==> src/rtl/moonbase_pkg.sv <==
// moonbase_pkg: definitions shared by the moonbase bus loader.
//   state_t            - loader control states
//   CODE_WORDS_DEF     - default number of code nibbles per load
//   RELEASE_CYCLES_DEF - default number of cycles cpu_reset is held after a load
//   code_addr()        - maps a 7-bit offset into the code half of the nibble array
package moonbase_pkg;

  typedef enum logic [1:0] {
    ST_IDLE,
    ST_LOAD,
    ST_RELEASE,
    ST_RUN
  } state_t;

  localparam int unsigned CODE_WORDS_DEF     = 128;
  localparam int unsigned RELEASE_CYCLES_DEF = 2;

  // Code space is the upper half of the 256-entry array.
  function automatic logic [7:0] code_addr(input logic [6:0] offs);
    return {1'b1, offs};
  endfunction

endpackage

==> src/rtl/moonbase_nibble_ram.sv <==
// moonbase_nibble_ram: 256 x 4 storage, one synchronous write port and one
// combinational read port. Contents are not reset.
//   clk    - write clock
//   we     - write enable
//   waddr  - write address
//   wdata  - write nibble
//   raddr  - read address
//   rdata  - read nibble (combinational)
module moonbase_nibble_ram (
  input  logic       clk,
  input  logic       we,
  input  logic [7:0] waddr,
  input  logic [3:0] wdata,
  input  logic [7:0] raddr,
  output logic [3:0] rdata
);

  logic [3:0] r_mem [256];

  always_ff @(posedge clk) begin
    if (we) begin
      r_mem[waddr] <= wdata;
    end
  end

  assign rdata = r_mem[raddr];

endmodule

==> src/rtl/moonbase_bus_loader.sv <==
// moonbase_bus_loader: program loader and bus bridge for a small nibble CPU.
// A host streams code nibbles into the code half of a 256x4 array while the
// CPU is held in reset; the CPU is then released and uses cpu_bus to access
// the array and to issue device writes.
//   clk        - clock
//   reset      - asynchronous active-high reset
//   cpu_bus    - [7]=address strobe; strobe: [6:0]=address;
//                else {code_sel, ram_we_n, dev_we_n, data[3:0]}
//   load_start - start/restart a program load
//   run_start  - release the CPU without loading (from IDLE only)
//   load_valid, load_data, load_last, load_ready - load nibble handshake
//   cpu_reset  - CPU reset, low only in RUN
//   ram_data   - combinational read data to the CPU
//   dev_addr, dev_wdata, dev_we - device write port
//   busy       - loading or releasing
module moonbase_bus_loader
  import moonbase_pkg::*;
#(
  parameter int unsigned CODE_WORDS     = CODE_WORDS_DEF,
  parameter int unsigned RELEASE_CYCLES = RELEASE_CYCLES_DEF
) (
  input  logic       clk,
  input  logic       reset,
  input  logic [7:0] cpu_bus,
  input  logic       load_start,
  input  logic       run_start,
  input  logic       load_valid,
  input  logic [3:0] load_data,
  input  logic       load_last,
  output logic       load_ready,
  output logic       cpu_reset,
  output logic [3:0] ram_data,
  output logic [6:0] dev_addr,
  output logic [3:0] dev_wdata,
  output logic       dev_we,
  output logic       busy
);

  localparam logic [7:0] CNT_LAST = 8'(CODE_WORDS - 1);
  localparam logic [7:0] REL_LAST = (RELEASE_CYCLES > 0) ? 8'(RELEASE_CYCLES - 1) : 8'd0;

  state_t     r_state;
  logic [7:0] r_cnt;
  logic [7:0] r_rel;
  logic [6:0] r_latch;
  logic       r_cpu_reset;
  logic       r_load_ready;
  logic       r_busy;

  logic       w_run;
  logic       w_cpu_ram_we;
  logic       w_load_xfer;
  logic       w_ram_we;
  logic [7:0] w_ram_waddr;
  logic [3:0] w_ram_wdata;
  logic [7:0] w_ram_raddr;
  logic [3:0] w_ram_rdata;

  assign w_run        = (r_state == ST_RUN);
  assign w_cpu_ram_we = w_run & ~cpu_bus[7] & ~cpu_bus[5];
  // A restart pulse takes priority over a nibble offered in the same cycle.
  assign w_load_xfer  = r_load_ready & load_valid & ~load_start;

  // CPU writes only happen in RUN and loader writes only in LOAD, so the two
  // sources never collide; the loader side of the mux is chosen explicitly.
  assign w_ram_we     = w_cpu_ram_we | w_load_xfer;
  assign w_ram_waddr  = w_load_xfer ? code_addr(r_cnt[6:0]) : {cpu_bus[6], r_latch};
  assign w_ram_wdata  = w_load_xfer ? load_data : cpu_bus[3:0];
  assign w_ram_raddr  = {cpu_bus[6], r_latch};

  moonbase_nibble_ram u_ram (
    .clk   (clk),
    .we    (w_ram_we),
    .waddr (w_ram_waddr),
    .wdata (w_ram_wdata),
    .raddr (w_ram_raddr),
    .rdata (w_ram_rdata)
  );

  assign ram_data   = cpu_bus[7] ? '0 : w_ram_rdata;
  assign dev_we     = w_run & ~cpu_bus[7] & ~cpu_bus[4];
  assign dev_addr   = r_latch;
  assign dev_wdata  = cpu_bus[3:0];
  assign cpu_reset  = r_cpu_reset;
  assign load_ready = r_load_ready;
  assign busy       = r_busy;

  always_ff @(posedge clk or posedge reset) begin
    if (reset) begin
      r_state      <= ST_IDLE;
      r_cnt        <= '0;
      r_rel        <= '0;
      r_latch      <= '0;
      r_cpu_reset  <= 1'b1;
      r_load_ready <= 1'b0;
      r_busy       <= 1'b0;
    end else begin
      if (cpu_bus[7]) begin
        r_latch <= cpu_bus[6:0];
      end

      // load_start is honoured from every state, so it is handled ahead of
      // the per-state transitions.
      if (load_start) begin
        r_state      <= ST_LOAD;
        r_cnt        <= '0;
        r_rel        <= '0;
        r_cpu_reset  <= 1'b1;
        r_load_ready <= 1'b1;
        r_busy       <= 1'b1;
      end else begin
        case (r_state)
          ST_IDLE: begin
            if (run_start) begin
              r_state      <= ST_RELEASE;
              r_rel        <= '0;
              r_cpu_reset  <= 1'b1;
              r_load_ready <= 1'b0;
              r_busy       <= 1'b1;
            end
          end
          ST_LOAD: begin
            if (load_valid) begin
              r_cnt <= r_cnt + 8'd1;
              if (load_last || (r_cnt == CNT_LAST)) begin
                r_state      <= ST_RELEASE;
                r_rel        <= '0;
                r_load_ready <= 1'b0;
              end
            end
          end
          ST_RELEASE: begin
            if (r_rel == REL_LAST) begin
              r_state     <= ST_RUN;
              r_cpu_reset <= 1'b0;
              r_busy      <= 1'b0;
            end else begin
              r_rel <= r_rel + 8'd1;
            end
          end
          ST_RUN: begin
          end
          default: begin
            r_state <= ST_IDLE;
          end
        endcase
      end
    end
  end

endmodule

==> config.mk <==
export PLATFORM = asap7
export DESIGN_NAME = moonbase_bus_loader
export DESIGN_NICKNAME = d
export VERILOG_FILES = /design/src/rtl/moonbase_pkg.sv /design/src/rtl/moonbase_nibble_ram.sv /design/src/rtl/moonbase_bus_loader.sv
export SDC_FILE = /design/constraint.sdc
export NUM_CORES = 1
export LEC_CHECK = 0
export ABC_AREA = 0
export BUFFER_PORTS_ARGS = -buffer_cell BUFx3_ASAP7_75t_R
export CAP_MARGIN = 15
export CORE_ASPECT_RATIO = 1.1
export CORE_MARGIN = 1.2
export CORE_UTILIZATION = 40
export CORNER = WC
export DETAILED_ROUTE_END_ITERATION = 10
export PLACE_DENSITY_LB_ADDON = 0.08
export SYNTH_ARGS = -nofsm -noshare
export SYNTH_HDL_FRONTEND = slang
export SYNTH_SLANG_ARGS = --single-unit
export TNS_END_PERCENT = 1
==> constraint.sdc <==
# times in ps, capacitances in fF
create_clock -name clk -period 1460 [get_ports clk]
set_clock_uncertainty 5 [all_clocks]
set_input_delay 219 -clock clk [delete_from_list [all_inputs] [get_ports clk]]
set_output_delay 219 -clock clk [all_outputs]
set_load 5 [all_outputs]
==> results of run 1 <==
[stage by stage]
stage	instance area [sq um]	power (mW)
finish	774	1.66
global route	774	1.70
CTS	774	1.66
detailed placement	740	1.04
global placement	740	1.04
floorplan	752	0.999
[synthesized netlist by cell type (4+ instances only)]
library cell	n	area (sq um)
OA211x2_ASAP7_75t_R	315	36.7
OAI22x1_ASAP7_75t_R	8	1.17
DFFASRHQNx1_ASAP7_75t_R	28	10.6
OAI21x1_ASAP7_75t_R	66	7.70
OA222x2_ASAP7_75t_R	6	1.05
DFFHQNx1_ASAP7_75t_R	1024	299
AO21x1_ASAP7_75t_R	497	43.5
AO32x1_ASAP7_75t_R	21	2.45
AND3x1_ASAP7_75t_R	349	30.5
AOI21x1_ASAP7_75t_R	330	38.5
OR4x1_ASAP7_75t_R	34	3.47
OR2x2_ASAP7_75t_R	135	11.8
NOR2x1_ASAP7_75t_R	56	4.90
AOI211x1_ASAP7_75t_R	72	12.6
AO221x1_ASAP7_75t_R	22	3.21
OA33x2_ASAP7_75t_R	27	3.94
BUFx2_ASAP7_75t_R	397	28.9
AND2x4_ASAP7_75t_R	4	0.583
NAND2x1_ASAP7_75t_R	965	84.4
NOR2x2_ASAP7_75t_R	9	1.31
OR3x1_ASAP7_75t_R	53	4.64
BUFx6f_ASAP7_75t_R	5	0.729
BUFx4f_ASAP7_75t_R	6	0.700
AND2x2_ASAP7_75t_R	162	14.2
OA21x2_ASAP7_75t_R	760	77.6
INVx1_ASAP7_75t_R	295	12.9
OA22x2_ASAP7_75t_R	5	0.729
BUFx3_ASAP7_75t_R	84	7.35
NAND2x2_ASAP7_75t_R	26	3.79
[kinds of logic after synthesis]
family / count (synthesis) / share of synthesized area [%]
flops: 1052 / 41.2
buf+inv: 791 / 6.81
xor+xnor: 4 / 0.0854
other cells: 1 / 0.00582
compound gates: 2133 / 30.6
simple gates: 1798 / 21.3
[power groups by stage]
stage	Sequential (mW)	Clock, mW	Combinational [mW]
2_1_floorplan	0.778	0	0.221
3_3_place_gp	0.782	0	0.259
3_5_place_dp	0.782	0	0.260
4_1_cts	0.760	0.641	0.260
5_1_grt	0.761	0.662	0.272
6_report	0.759	0.636	0.260
[worst min-delay path by stage]
| stage | depth (start not counted) | endpoint | slack, ps |
|---|---|---|---|
| after floorplan | 1 | u_ram.r_mem[19][1]$_DFFE_PP_ | 69 |
| after global placement | 1 | u_ram.r_mem[185][2]$_DFFE_PP_ | 70 |
| after detailed placement | 1 | u_ram.r_mem[109][2]$_DFFE_PP_ | 71 |
| after CTS | 1 | u_ram.r_mem[109][2]$_DFFE_PP_ | 72 |
| after global routing | 1 | u_ram.r_mem[37][0]$_DFFE_PP_ | 73 |
| final | 1 | u_ram.r_mem[241][0]$_DFFE_PP_ | 71 |
[area by class of cell]
type,count,area (sq um),area share [%]
well taps,418,12.2,1.58
inverters,297,13.3,1.72
clock inverters,10,0.889,0.115
flip-flops and latches,1052,309,40.0
repair buffers,140,13.3,1.72
clock buffers,100,32.5,4.20
multi-input cells,3935,391,50.5
tie cells,28,1.22,0.158
[registers in the layout, indices dropped and copies added, names as in the netlist]
signal,flops
load_ready,1
cpu_reset,1
r_cnt,8
busy,1
r_state,2
r_rel,8
dev_addr,7
u_ram.r_mem,1024
[worst max-delay path, cell delays in order, from the launching register on]
cell and delay (ps):
DFFASRHQNx1_ASAP7_75t_R 162, BUFx6f_ASAP7_75t_R 94, BUFx3_ASAP7_75t_R 148, NAND2x1_ASAP7_75t_R 27, OA211x2_ASAP7_75t_R 59, OR3x1_ASAP7_75t_R 46, AO21x1_ASAP7_75t_R 42, OA211x2_ASAP7_75t_R 67
OA22x2_ASAP7_75t_R 42, OA211x2_ASAP7_75t_R 59, AO32x1_ASAP7_75t_R 59, BUFx3_ASAP7_75t_R 44
[layer usage]
layer | GRT usage [%] | vias to the layer above | part of all wire, %
M1 | - | 19200 | -
M2 | 28.6 | 30300 | 43
M3 | 24.0 | 2199 | 50
M4 | 1.82 | 164 | 6.4
M5 | 1.01 | 0 | 1.1
M6 | 0 | 0 | 0
M7 | 0 | - | 0
==> run_results.csv, run 1 <==
group,metric,value,unit
worst_setup_path,crit_type,"reg -> out",
pwr,share_comb_of_total_power,15.7,%
cells_and_area,layout.cells.most_common_list,"DFFHQNx1_ASAP7_75t_R, NAND2x1_ASAP7_75t_R, OA21x2_ASAP7_75t_R, AO21x1_ASAP7_75t_R, AND3x1_ASAP7_75t_R",
placed_design,dp_worst_setup_slack,329,ps
clock_network,cts.path.max_buffers,3,
clock_network,clock_tree.root_cell,"BUFx16f_ASAP7_75t_R",
sta,timing_max_transition_violations_final,33,
die,dieWidth,43.7,um
pwr,cellPowerDensity,2140,nW/um^2
pwr,cellLeakagePower,10000,nW
sta,setup_tns,0,ps
worst_setup_path,crit-reg2reg-launch,"dev_addr[1]$_DFFE_PP0P_",
route,m3RoutedLength,10.3,mm
sta,final_critical_path_setup_slack,154,ps
global_routing,first_pass_grt_wire_length,29.2,mm
yosys,yosys_warnings,1,
sta,hold_violations,0,
worst_setup_path,register_to_register_path_setup_slack,512,ps
global_routing,global_route_congestion_overflow_total,0,
pwr,switching_power,413,uW
sta,clock.fmax,766,MHz
global_routing,number_of_global_route_vias_before_repair,44200,
yosys,synth-async-reset-ratio,2.66,%
route,drt_pre_antenna_iters,4,
sta,worst_slew_pin_slew,351,ps
cells_and_area,fraction_of_final_layout_cells_sized_beyond_drive_strength_1,30.9,%
clock_network,tritoncts_num_sinks,1052,
worst_setup_path,critPathMaxFanout,81,
clock_network,numCtsBuffers,61,
die,floorplan.core_area,1860,sq um
worst_setup_path,worst-endpoint-required,1236,ps
run_status,violations_in_the_final_reports,"max-slew violations",
clock_network,cts_htree_levels,2,
yosys,yosys_most_used_dff,"DFFHQNx1_ASAP7_75t_R",
pwr,switching_portion_of_total_power,24.9,%
yosys,syn_avg_cell_area,0.130,sq um
cells_and_area,final_nets,5533,
die,floorplan.die_area,2090,sq um
worst_setup_path,rr_worst_depth,8,
worst_setup_path,cp.arrival,1082,ps
pwr,power_frac_seq,45.9,%
route,drc_violations,0,
route,drt-m2-wl,8.85,mm
sta,slew-limit-headroom,-9.73,%
die,die_height,47.9,um
worst_setup_path,crit_path_start,"dev_addr[1]$_DFFE_PP0P_",
job,maxCapViolations,0,
sta,layout_min_cycle_time,1306,ps
placed_design,hpwlAfterDp,12.6,mm
cells_and_area,layout.cells.most_common,"DFFHQNx1_ASAP7_75t_R",
sta,worst_hold_slack,70.7,ps
hold_path,holdCritStartpoint,"u_ram.r_mem[241][0]$_DFFE_PP_",
pwr,power.ir.vdd_worst,1.45,mV
global_routing,grt.total_usage,11.4,%
route,total_wirelength_of_the_detailed_routed_design,20.7,mm
sta,setup_viol,0,
hold_path,hold_path.class,"reg -> reg",
clock_network,hold_buffers,0,
route,wl_per_cell,3.45,um
clock_network,clk_transition_reported_paths,23,ps
placed_design,port-buffer-count,36,
cells_and_area,finish.utilization,41.6,%
placed_design,routabilityCongestion,0.562,
worst_setup_path,startpoint_type,"flop",
placed_design,post-place-cells,5870,
worst_setup_path,cp-endpoint,"ram_data[0]",
yosys,syn_std_cell_area,751,sq um
route,route.detailed.vias_per_inst,8.68,
route,detail-route-antenna-nets,0,
worst_setup_path,end_kind,"output pin",
cells_and_area,fillCellCount,9022,
cells_and_area,syn_to_final_growth,2.98,%
cells_and_area,final_cell_count_no_fill,5980,
clock_network,tritoncts,"done",
die,floorplan.io_pins,37,
route,routed-via-count,51900,
cells_and_area,num_antenna_cells,0,
pwr,power.internal,1.23,mW
yosys,synth_seq_cells,1052,
clock_network,number_of_instances_resized_during_post_cts_repair,0,
clock_network,post-cts-setup-buffers,0,
yosys,synth.lib_cells_used.distinct,42,
clock_network,clkLatencyLatePin,136,ps
die,fp-row-count,167,
worst_setup_path,reg2reg_to,"u_ram.r_mem[251][3]$_DFFE_PP_",
route,m4WireLength,1.32,mm
pwr,clkPwrFrac,38.4,%
die,initial_core_utilization,40.4,%
sta,rsz0062_at_grt,"false",
run_status,status,"finished, violations left",
sta,finalCritPeriodShare,89.4,%
yosys,synth_seq_area_share,41.2,%
route,dr.first_iter.drc_count,1142,
global_routing,pin_count_of_the_biggest_net_entering_global_routing,95,
yosys,netlist_instances,5779,
Power figures use the tool's default switching activity.
==> inputs of run 2 (changes only) <==
==> constraint.sdc (replaced) <==
# times in ps, capacitances in fF
create_clock -name clk -period 1425 [get_ports clk]
set_clock_uncertainty 5 [all_clocks]
set_input_delay 213.75 -clock clk [delete_from_list [all_inputs] [get_ports clk]]
set_output_delay 213.75 -clock clk [all_outputs]
set_load 5 [all_outputs]
==> run_results.csv, run 2 (synthesis gave the netlist of run 1 again) <==
group,metric,value,unit
global_routing,number_of_global_route_vias_before_repair,44800,
cells_and_area,finish.utilization,41.7,%
cells_and_area,num_antenna_cells,0,
route,drt_pre_antenna_iters,6,
worst_setup_path,startpoint_type,"flop",
sta,layout_min_cycle_time,1221,ps
clock_network,cts_htree_levels,3,
cells_and_area,layout.cells.most_common,"DFFHQNx1_ASAP7_75t_R",
die,floorplan.die_area,2090,sq um
clock_network,hold_buffers,0,
worst_setup_path,end_kind,"output pin",
sta,final_critical_path_setup_slack,204,ps
sta,setup_viol,0,
clock_network,tritoncts_num_sinks,1052,
run_status,status,"finished clean",
die,initial_core_utilization,40.4,%
cells_and_area,layout.cells.most_common_list,"DFFHQNx1_ASAP7_75t_R, NAND2x1_ASAP7_75t_R, OA21x2_ASAP7_75t_R, AO21x1_ASAP7_75t_R, AND3x1_ASAP7_75t_R",
route,m4WireLength,1.46,mm
placed_design,routabilityCongestion,0.570,
die,floorplan.core_area,1860,sq um
sta,hold_violations,0,
die,fp-row-count,167,
cells_and_area,largest_register_ffs,1024,
route,detail-route-antenna-nets,0,
cells_and_area,fillCellCount,9036,
die,die_height,47.9,um
worst_setup_path,worst-endpoint-required,1206,ps
cells_and_area,largest_registers_ranked_by_flip_flop_count,"u_ram.r_mem (1024), r_cnt (8), r_rel (8)",
clock_network,tritoncts,"done",
die,dieWidth,43.7,um
cells_and_area,fraction_of_final_layout_cells_sized_beyond_drive_strength_1,31.0,%
clock_network,numCtsBuffers,66,
worst_setup_path,rr_worst_depth,8,
worst_setup_path,critPathMaxFanout,65,
sta,finalCritPeriodShare,85.7,%
placed_design,dp_worst_setup_slack,355,ps
route,drc_violations,0,
route,total_wirelength_of_the_detailed_routed_design,21.1,mm
global_routing,pin_count_of_the_biggest_net_entering_global_routing,94,
route,dr.first_iter.drc_count,1083,
route,wl_per_cell,3.51,um
pwr,power.ir.vdd_worst,1.32,mV
sta,timing_max_transition_violations_final,0,
global_routing,global_route_congestion_overflow_total,0,
route,routed-via-count,52600,
global_routing,grt.total_usage,11.7,%
worst_setup_path,cp.arrival,1003,ps
cells_and_area,ff_latch_area,309,sq um
placed_design,hpwlAfterDp,12.8,mm
clock_network,cts.path.max_buffers,3,
placed_design,port-buffer-count,36,
pwr,cellPowerDensity,2220,nW/um^2
sta,worst_slew_pin_slew,289,ps
placed_design,post-place-cells,5872,
hold_path,whs_path_depth,1,
cells_and_area,final_nets,5540,
sta,slew-limit-headroom,9.74,%
cells_and_area,syn_to_final_growth,3.28,%
job,maxCapViolations,0,
cells_and_area,registers.top_by_ff_count,"u_ram.r_mem",
clock_network,clk_transition_reported_paths,23,ps
die,floorplan.io_pins,37,
hold_path,hold_path.class,"reg -> reg",
route,m3RoutedLength,10.3,mm
global_routing,first_pass_grt_wire_length,29.7,mm
cells_and_area,area_of_the_multi_input_gates,391,sq um
pwr,cellLeakagePower,10100,nW
sta,rsz0062_at_grt,"false",
route,route.detailed.vias_per_inst,8.78,
clock_network,number_of_instances_resized_during_post_cts_repair,0,
clock_network,clock_tree.root_cell,"BUFx16f_ASAP7_75t_R",
route,drt-m2-wl,8.95,mm
sta,clock.fmax,819,MHz
sta,setup_tns,0,ps
clock_network,post-cts-setup-buffers,0,
cells_and_area,final_cell_count_no_fill,5990,
clock_network,clkLatencyLatePin,130,ps
worst_setup_path,crit_type,"reg -> out",
run 2: cell count changes in the layout (fill, tap and decap cells not counted):
cell | previous run | this run
BUFx24_ASAP7_75t_R | 59 | 60
BUFx6f_ASAP7_75t_R | 10 | 14
CKINVDCx6p67_ASAP7_75t_R | 0 | 1
INVx8_ASAP7_75t_R | 1 | 2
BUFx4f_ASAP7_75t_R | 15 | 6
INVx3_ASAP7_75t_R | 7 | 8
BUFx5_ASAP7_75t_R | 33 | 27
BUFx8_ASAP7_75t_R | 0 | 2
BUFx16f_ASAP7_75t_R | 5 | 9
BUFx2_ASAP7_75t_R | 39 | 46
BUFx3_ASAP7_75t_R | 65 | 71
INVx5_ASAP7_75t_R | 3 | 1
run 2: path summary, 6_finish.rpt:
path	slack [ps]	start	to
worst max-delay path	204	dev_addr[1]$_DFFE_PP0P_	ram_data[1]
worst min-delay path	71	u_ram.r_mem[37][2]$_DFFE_PP_	u_ram.r_mem[37][2]$_DFFE_PP_
worst max register to register	420	dev_addr[2]$_DFFE_PP0P_	u_ram.r_mem[198][3]$_DFFE_PP_
worst min register to register	71	u_ram.r_mem[37][2]$_DFFE_PP_	u_ram.r_mem[37][2]$_DFFE_PP_
max in group asynchronous	1177	reset	cpu_reset$_DFFE_PP1P_
min in group asynchronous	135	reset	busy$_DFFE_PP0P_
run 2: stage by stage:
step | power [mW] | hold WS (ps) | area (sq um)
after floorplan | 1.02 | 68.8 | 752
after global placement | 1.07 | 70.7 | 740
after detailed placement | 1.07 | 71.2 | 740
after CTS | 1.73 | 71.6 | 776
after global routing | 1.76 | 72.5 | 776
final | 1.72 | 70.9 | 776
run 2: worst max-delay path: stages (launching register included):
cell and delay (ps):
DFFASRHQNx1_ASAP7_75t_R 167, INVx6_ASAP7_75t_R 113, BUFx5_ASAP7_75t_R 120, OA211x2_ASAP7_75t_R 95
OA21x2_ASAP7_75t_R 38, OA33x2_ASAP7_75t_R 64, OA222x2_ASAP7_75t_R 51, OR2x2_ASAP7_75t_R 35
OA211x2_ASAP7_75t_R 55, AO32x1_ASAP7_75t_R 57, BUFx3_ASAP7_75t_R 43
run 2: power by group:
| part | switching [mW] | total, mW | internal (mW) |
|---|---|---|---|
| registers | 0.0247 | 0.779 | 0.751 |
| clock network | 0.257 | 0.678 | 0.420 |
| logic | 0.148 | 0.267 | 0.114 |
| total | 0.430 | 1.72 | 1.28 |
run 2: routing by layer:
layer,part of all wire (%),vias to the layer above,GRT usage (%)
M7,0,-,0
M6,0,0,0
M5,1.5,0,1.55
M4,6.9,196,2.10
M3,49,2380,24.0
M2,42,30800,29.1
M1,-,19300,-
run 2: cell type report:
type / count / area share (%)
clock buffers: 107 / 4.41
clock inverters: 11 / 0.162
inverters: 297 / 1.72
multi-input cells: 3935 / 50.4
flip-flops and latches: 1052 / 39.9
well taps: 418 / 1.57
tie cells: 28 / 0.158
repair buffers: 142 / 1.75
==> inputs of run 3 (changes only) <==
==> constraint.sdc (replaced) <==
# times in ps, capacitances in fF
create_clock -name clk -period 1070 [get_ports clk]
set_clock_uncertainty 5 [all_clocks]
set_input_delay 160.5 -clock clk [delete_from_list [all_inputs] [get_ports clk]]
set_output_delay 160.5 -clock clk [all_outputs]
set_load 2 [all_outputs]
==> run_results.csv, run 3 (synthesis gave the netlist of run 1 again) <==
group,metric,value,unit
run_status,status,"finished clean",
cells_and_area,layout.cells.most_common,"DFFHQNx1_ASAP7_75t_R",
sta,layout_min_cycle_time,1030,ps
die,initial_core_utilization,40.4,%
hold_path,hold_path.class,"in -> reg",
worst_setup_path,crit-reg2reg-launch,"dev_addr[1]$_DFFE_PP0P_",
clock_network,clk_transition_reported_paths,21,ps
pwr,switching_power,582,uW
worst_setup_path,cp.arrival,865,ps
pwr,switching_portion_of_total_power,25.2,%
hold_path,holdCritStartpoint,"load_start",
global_routing,grt.total_usage,11.8,%
sta,hold_violations,0,
die,floorplan.io_pins,37,
pwr,power.ir.vdd_worst,1.40,mV
worst_setup_path,register_to_register_path_setup_slack,216,ps
global_routing,number_of_global_route_vias_before_repair,45000,
sta,timing_max_transition_violations_final,0,
cells_and_area,largest_registers_ranked_by_flip_flop_count,"u_ram.r_mem (1024), r_cnt (8), r_rel (8)",
clock_network,clkLatencyLatePin,130,ps
worst_setup_path,worst-endpoint-required,905,ps
cells_and_area,num_antenna_cells,0,
placed_design,post-place-cells,5952,
route,wl_per_cell,3.52,um
route,drt_pre_antenna_iters,4,
sta,final_critical_path_setup_slack,39.9,ps
pwr,cellPowerDensity,2950,nW/um^2
route,detail-route-antenna-nets,0,
worst_setup_path,cpPeakStageDelay,100,ps
placed_design,port-buffer-count,36,
die,die_height,47.9,um
worst_setup_path,critPathMaxFanout,45,
worst_setup_path,critical_path_depth,11,
worst_setup_path,crit_top_cell,"OA211x2_ASAP7_75t_R",
route,drc_violations,0,
worst_setup_path,crit_path_start,"dev_addr[0]$_DFFE_PP0P_",
worst_setup_path,crit_slowest_cell,"DFFASRHQNx1_ASAP7_75t_R",
cells_and_area,final_nets,5625,
worst_setup_path,critical_path.top_delay_family,"compound AO/OA/AOI/OAI gates",
die,floorplan.core_area,1860,sq um
worst_setup_path,startpoint_type,"flop",
hold_path,whs_path_depth,2,
cells_and_area,final_cell_count_no_fill,6076,
sta,rsz0062_at_grt,"false",
clock_network,tritoncts,"done",
cells_and_area,fillCellCount,9022,
global_routing,first_pass_grt_wire_length,30.0,mm
placed_design,hpwlAfterDp,13.5,mm
die,floorplan.die_area,2090,sq um
worst_setup_path,crit_type,"reg -> out",
route,routed-via-count,52700,
cells_and_area,largest_register_ffs,1024,
cells_and_area,registers.top_by_ff_count,"u_ram.r_mem",
job,maxCapViolations,0,
clock_network,cts.path.max_buffers,3,
clock_network,cts_htree_levels,3,
pwr,share_comb_of_total_power,15.7,%
clock_network,numCtsBuffers,66,
clock_network,clock_tree.root_cell,"BUFx16f_ASAP7_75t_R",
sta,setup_viol,0,
worst_setup_path,crit_chain,"BUFx6f > BUFx6f > BUFx5 > OA211x2 > OR3x1 > AO21x1 > OA211x2 > OA22x2 > OA211x2 > AO32x1 > BUFx3",
placed_design,routabilityCongestion,0.573,
cells_and_area,syn_to_final_growth,4.53,%
die,fp-row-count,167,
sta,setup_tns,0,ps
route,dr.first_iter.drc_count,1095,
pwr,clkPwrFrac,39.6,%
cells_and_area,layout.cells.most_common_list,"DFFHQNx1_ASAP7_75t_R, NAND2x1_ASAP7_75t_R, OA21x2_ASAP7_75t_R, AO21x1_ASAP7_75t_R, AND3x1_ASAP7_75t_R",
pwr,power_frac_seq,44.7,%
placed_design,dp_worst_setup_slack,140,ps
route,route.detailed.vias_per_inst,8.68,
sta,worst_slew_pin_slew,265,ps
route,total_wirelength_of_the_detailed_routed_design,21.4,mm
worst_setup_path,worst-path-buf-inv,4,
global_routing,pin_count_of_the_biggest_net_entering_global_routing,117,
sta,finalCritPeriodShare,96.3,%
pwr,power.internal,1.72,mW
global_routing,global_route_congestion_overflow_total,0,
pwr,cellLeakagePower,10300,nW
worst_setup_path,rr_worst_depth,10,
sta,clock.fmax,971,MHz
sta,slew-limit-headroom,17.2,%
die,dieWidth,43.7,um
clock_network,tritoncts_num_sinks,1052,
cells_and_area,fraction_of_final_layout_cells_sized_beyond_drive_strength_1,32.0,%
worst_setup_path,end_kind,"output pin",
==> run 3: cell type report <==
cell class / count / area, sq um / area share, %
clock buffer: 102 / 34.3 / 4.36
clock inverter: 17 / 1.79 / 0.228
inverter: 297 / 13.4 / 1.70
multi-input combinational: 3936 / 391 / 49.8
sequential: 1052 / 309 / 39.4
tap: 418 / 12.2 / 1.55
tie: 28 / 1.22 / 0.156
timing repair buffer: 226 / 22.2 / 2.83
==> run 3: per-layer routing <==
metal	wire length [um]	share of wire, %	vias up	global-route usage [%]
M5	285	1.3	0	1.43
M1	-	-	19400	-
M6	0	0	0	0
M4	1480	6.9	177	2.03
M3	10700	50	2349	24.9
M2	8940	42	30800	28.9
M7	0	0	-	0
==> run 3: repair_timing <==
action / CTS / global route
hold buffers: 0 / 0
cloned: 0 / 1
resized for setup: 4 / 0
setup buffers: 0 / 4
pin swaps: 0 / 1
setup endpoints to repair: 4 / 4
==> run 3: worst paths after layout <==
| path | endpoint |
|---|---|
| worst max-delay path | ram_data[0] |
| worst min-delay path | r_cnt[7]$_DFFE_PP0P_ |
| max in group asynchronous | cpu_reset$_DFFE_PP1P_ |
| worst max register to register | u_ram.r_mem[217][0]$_DFFE_PP_ |
| worst min register to register | u_ram.r_mem[117][1]$_DFFE_PP_ |
| min in group asynchronous | r_rel[2]$_DFFE_PP0P_ |
==> run 3: metrics by stage <==
step                      power (mW)  utilization [%]  instance area, sq um  hold WS [ps]
after floorplan                 1.36                -                   752          68.8
after CTS                       2.32             42.2                   785          37.3
after detailed placement        1.42             40.2                   749          71.1
after global placement          1.42             40.2                   749          70.5
after global routing            2.36             42.2                   785          47.3
final                           2.31             42.2                   785          54.2
==> run 3: power groups by stage <==
stage	Clock [mW]	Combinational, mW	Sequential [mW]
final	0.917	0.362	1.03
after global routing	0.950	0.377	1.04
after CTS	0.922	0.360	1.04
after detailed placement	0	0.359	1.07
after global placement	0	0.359	1.07
after floorplan	0	0.298	1.06
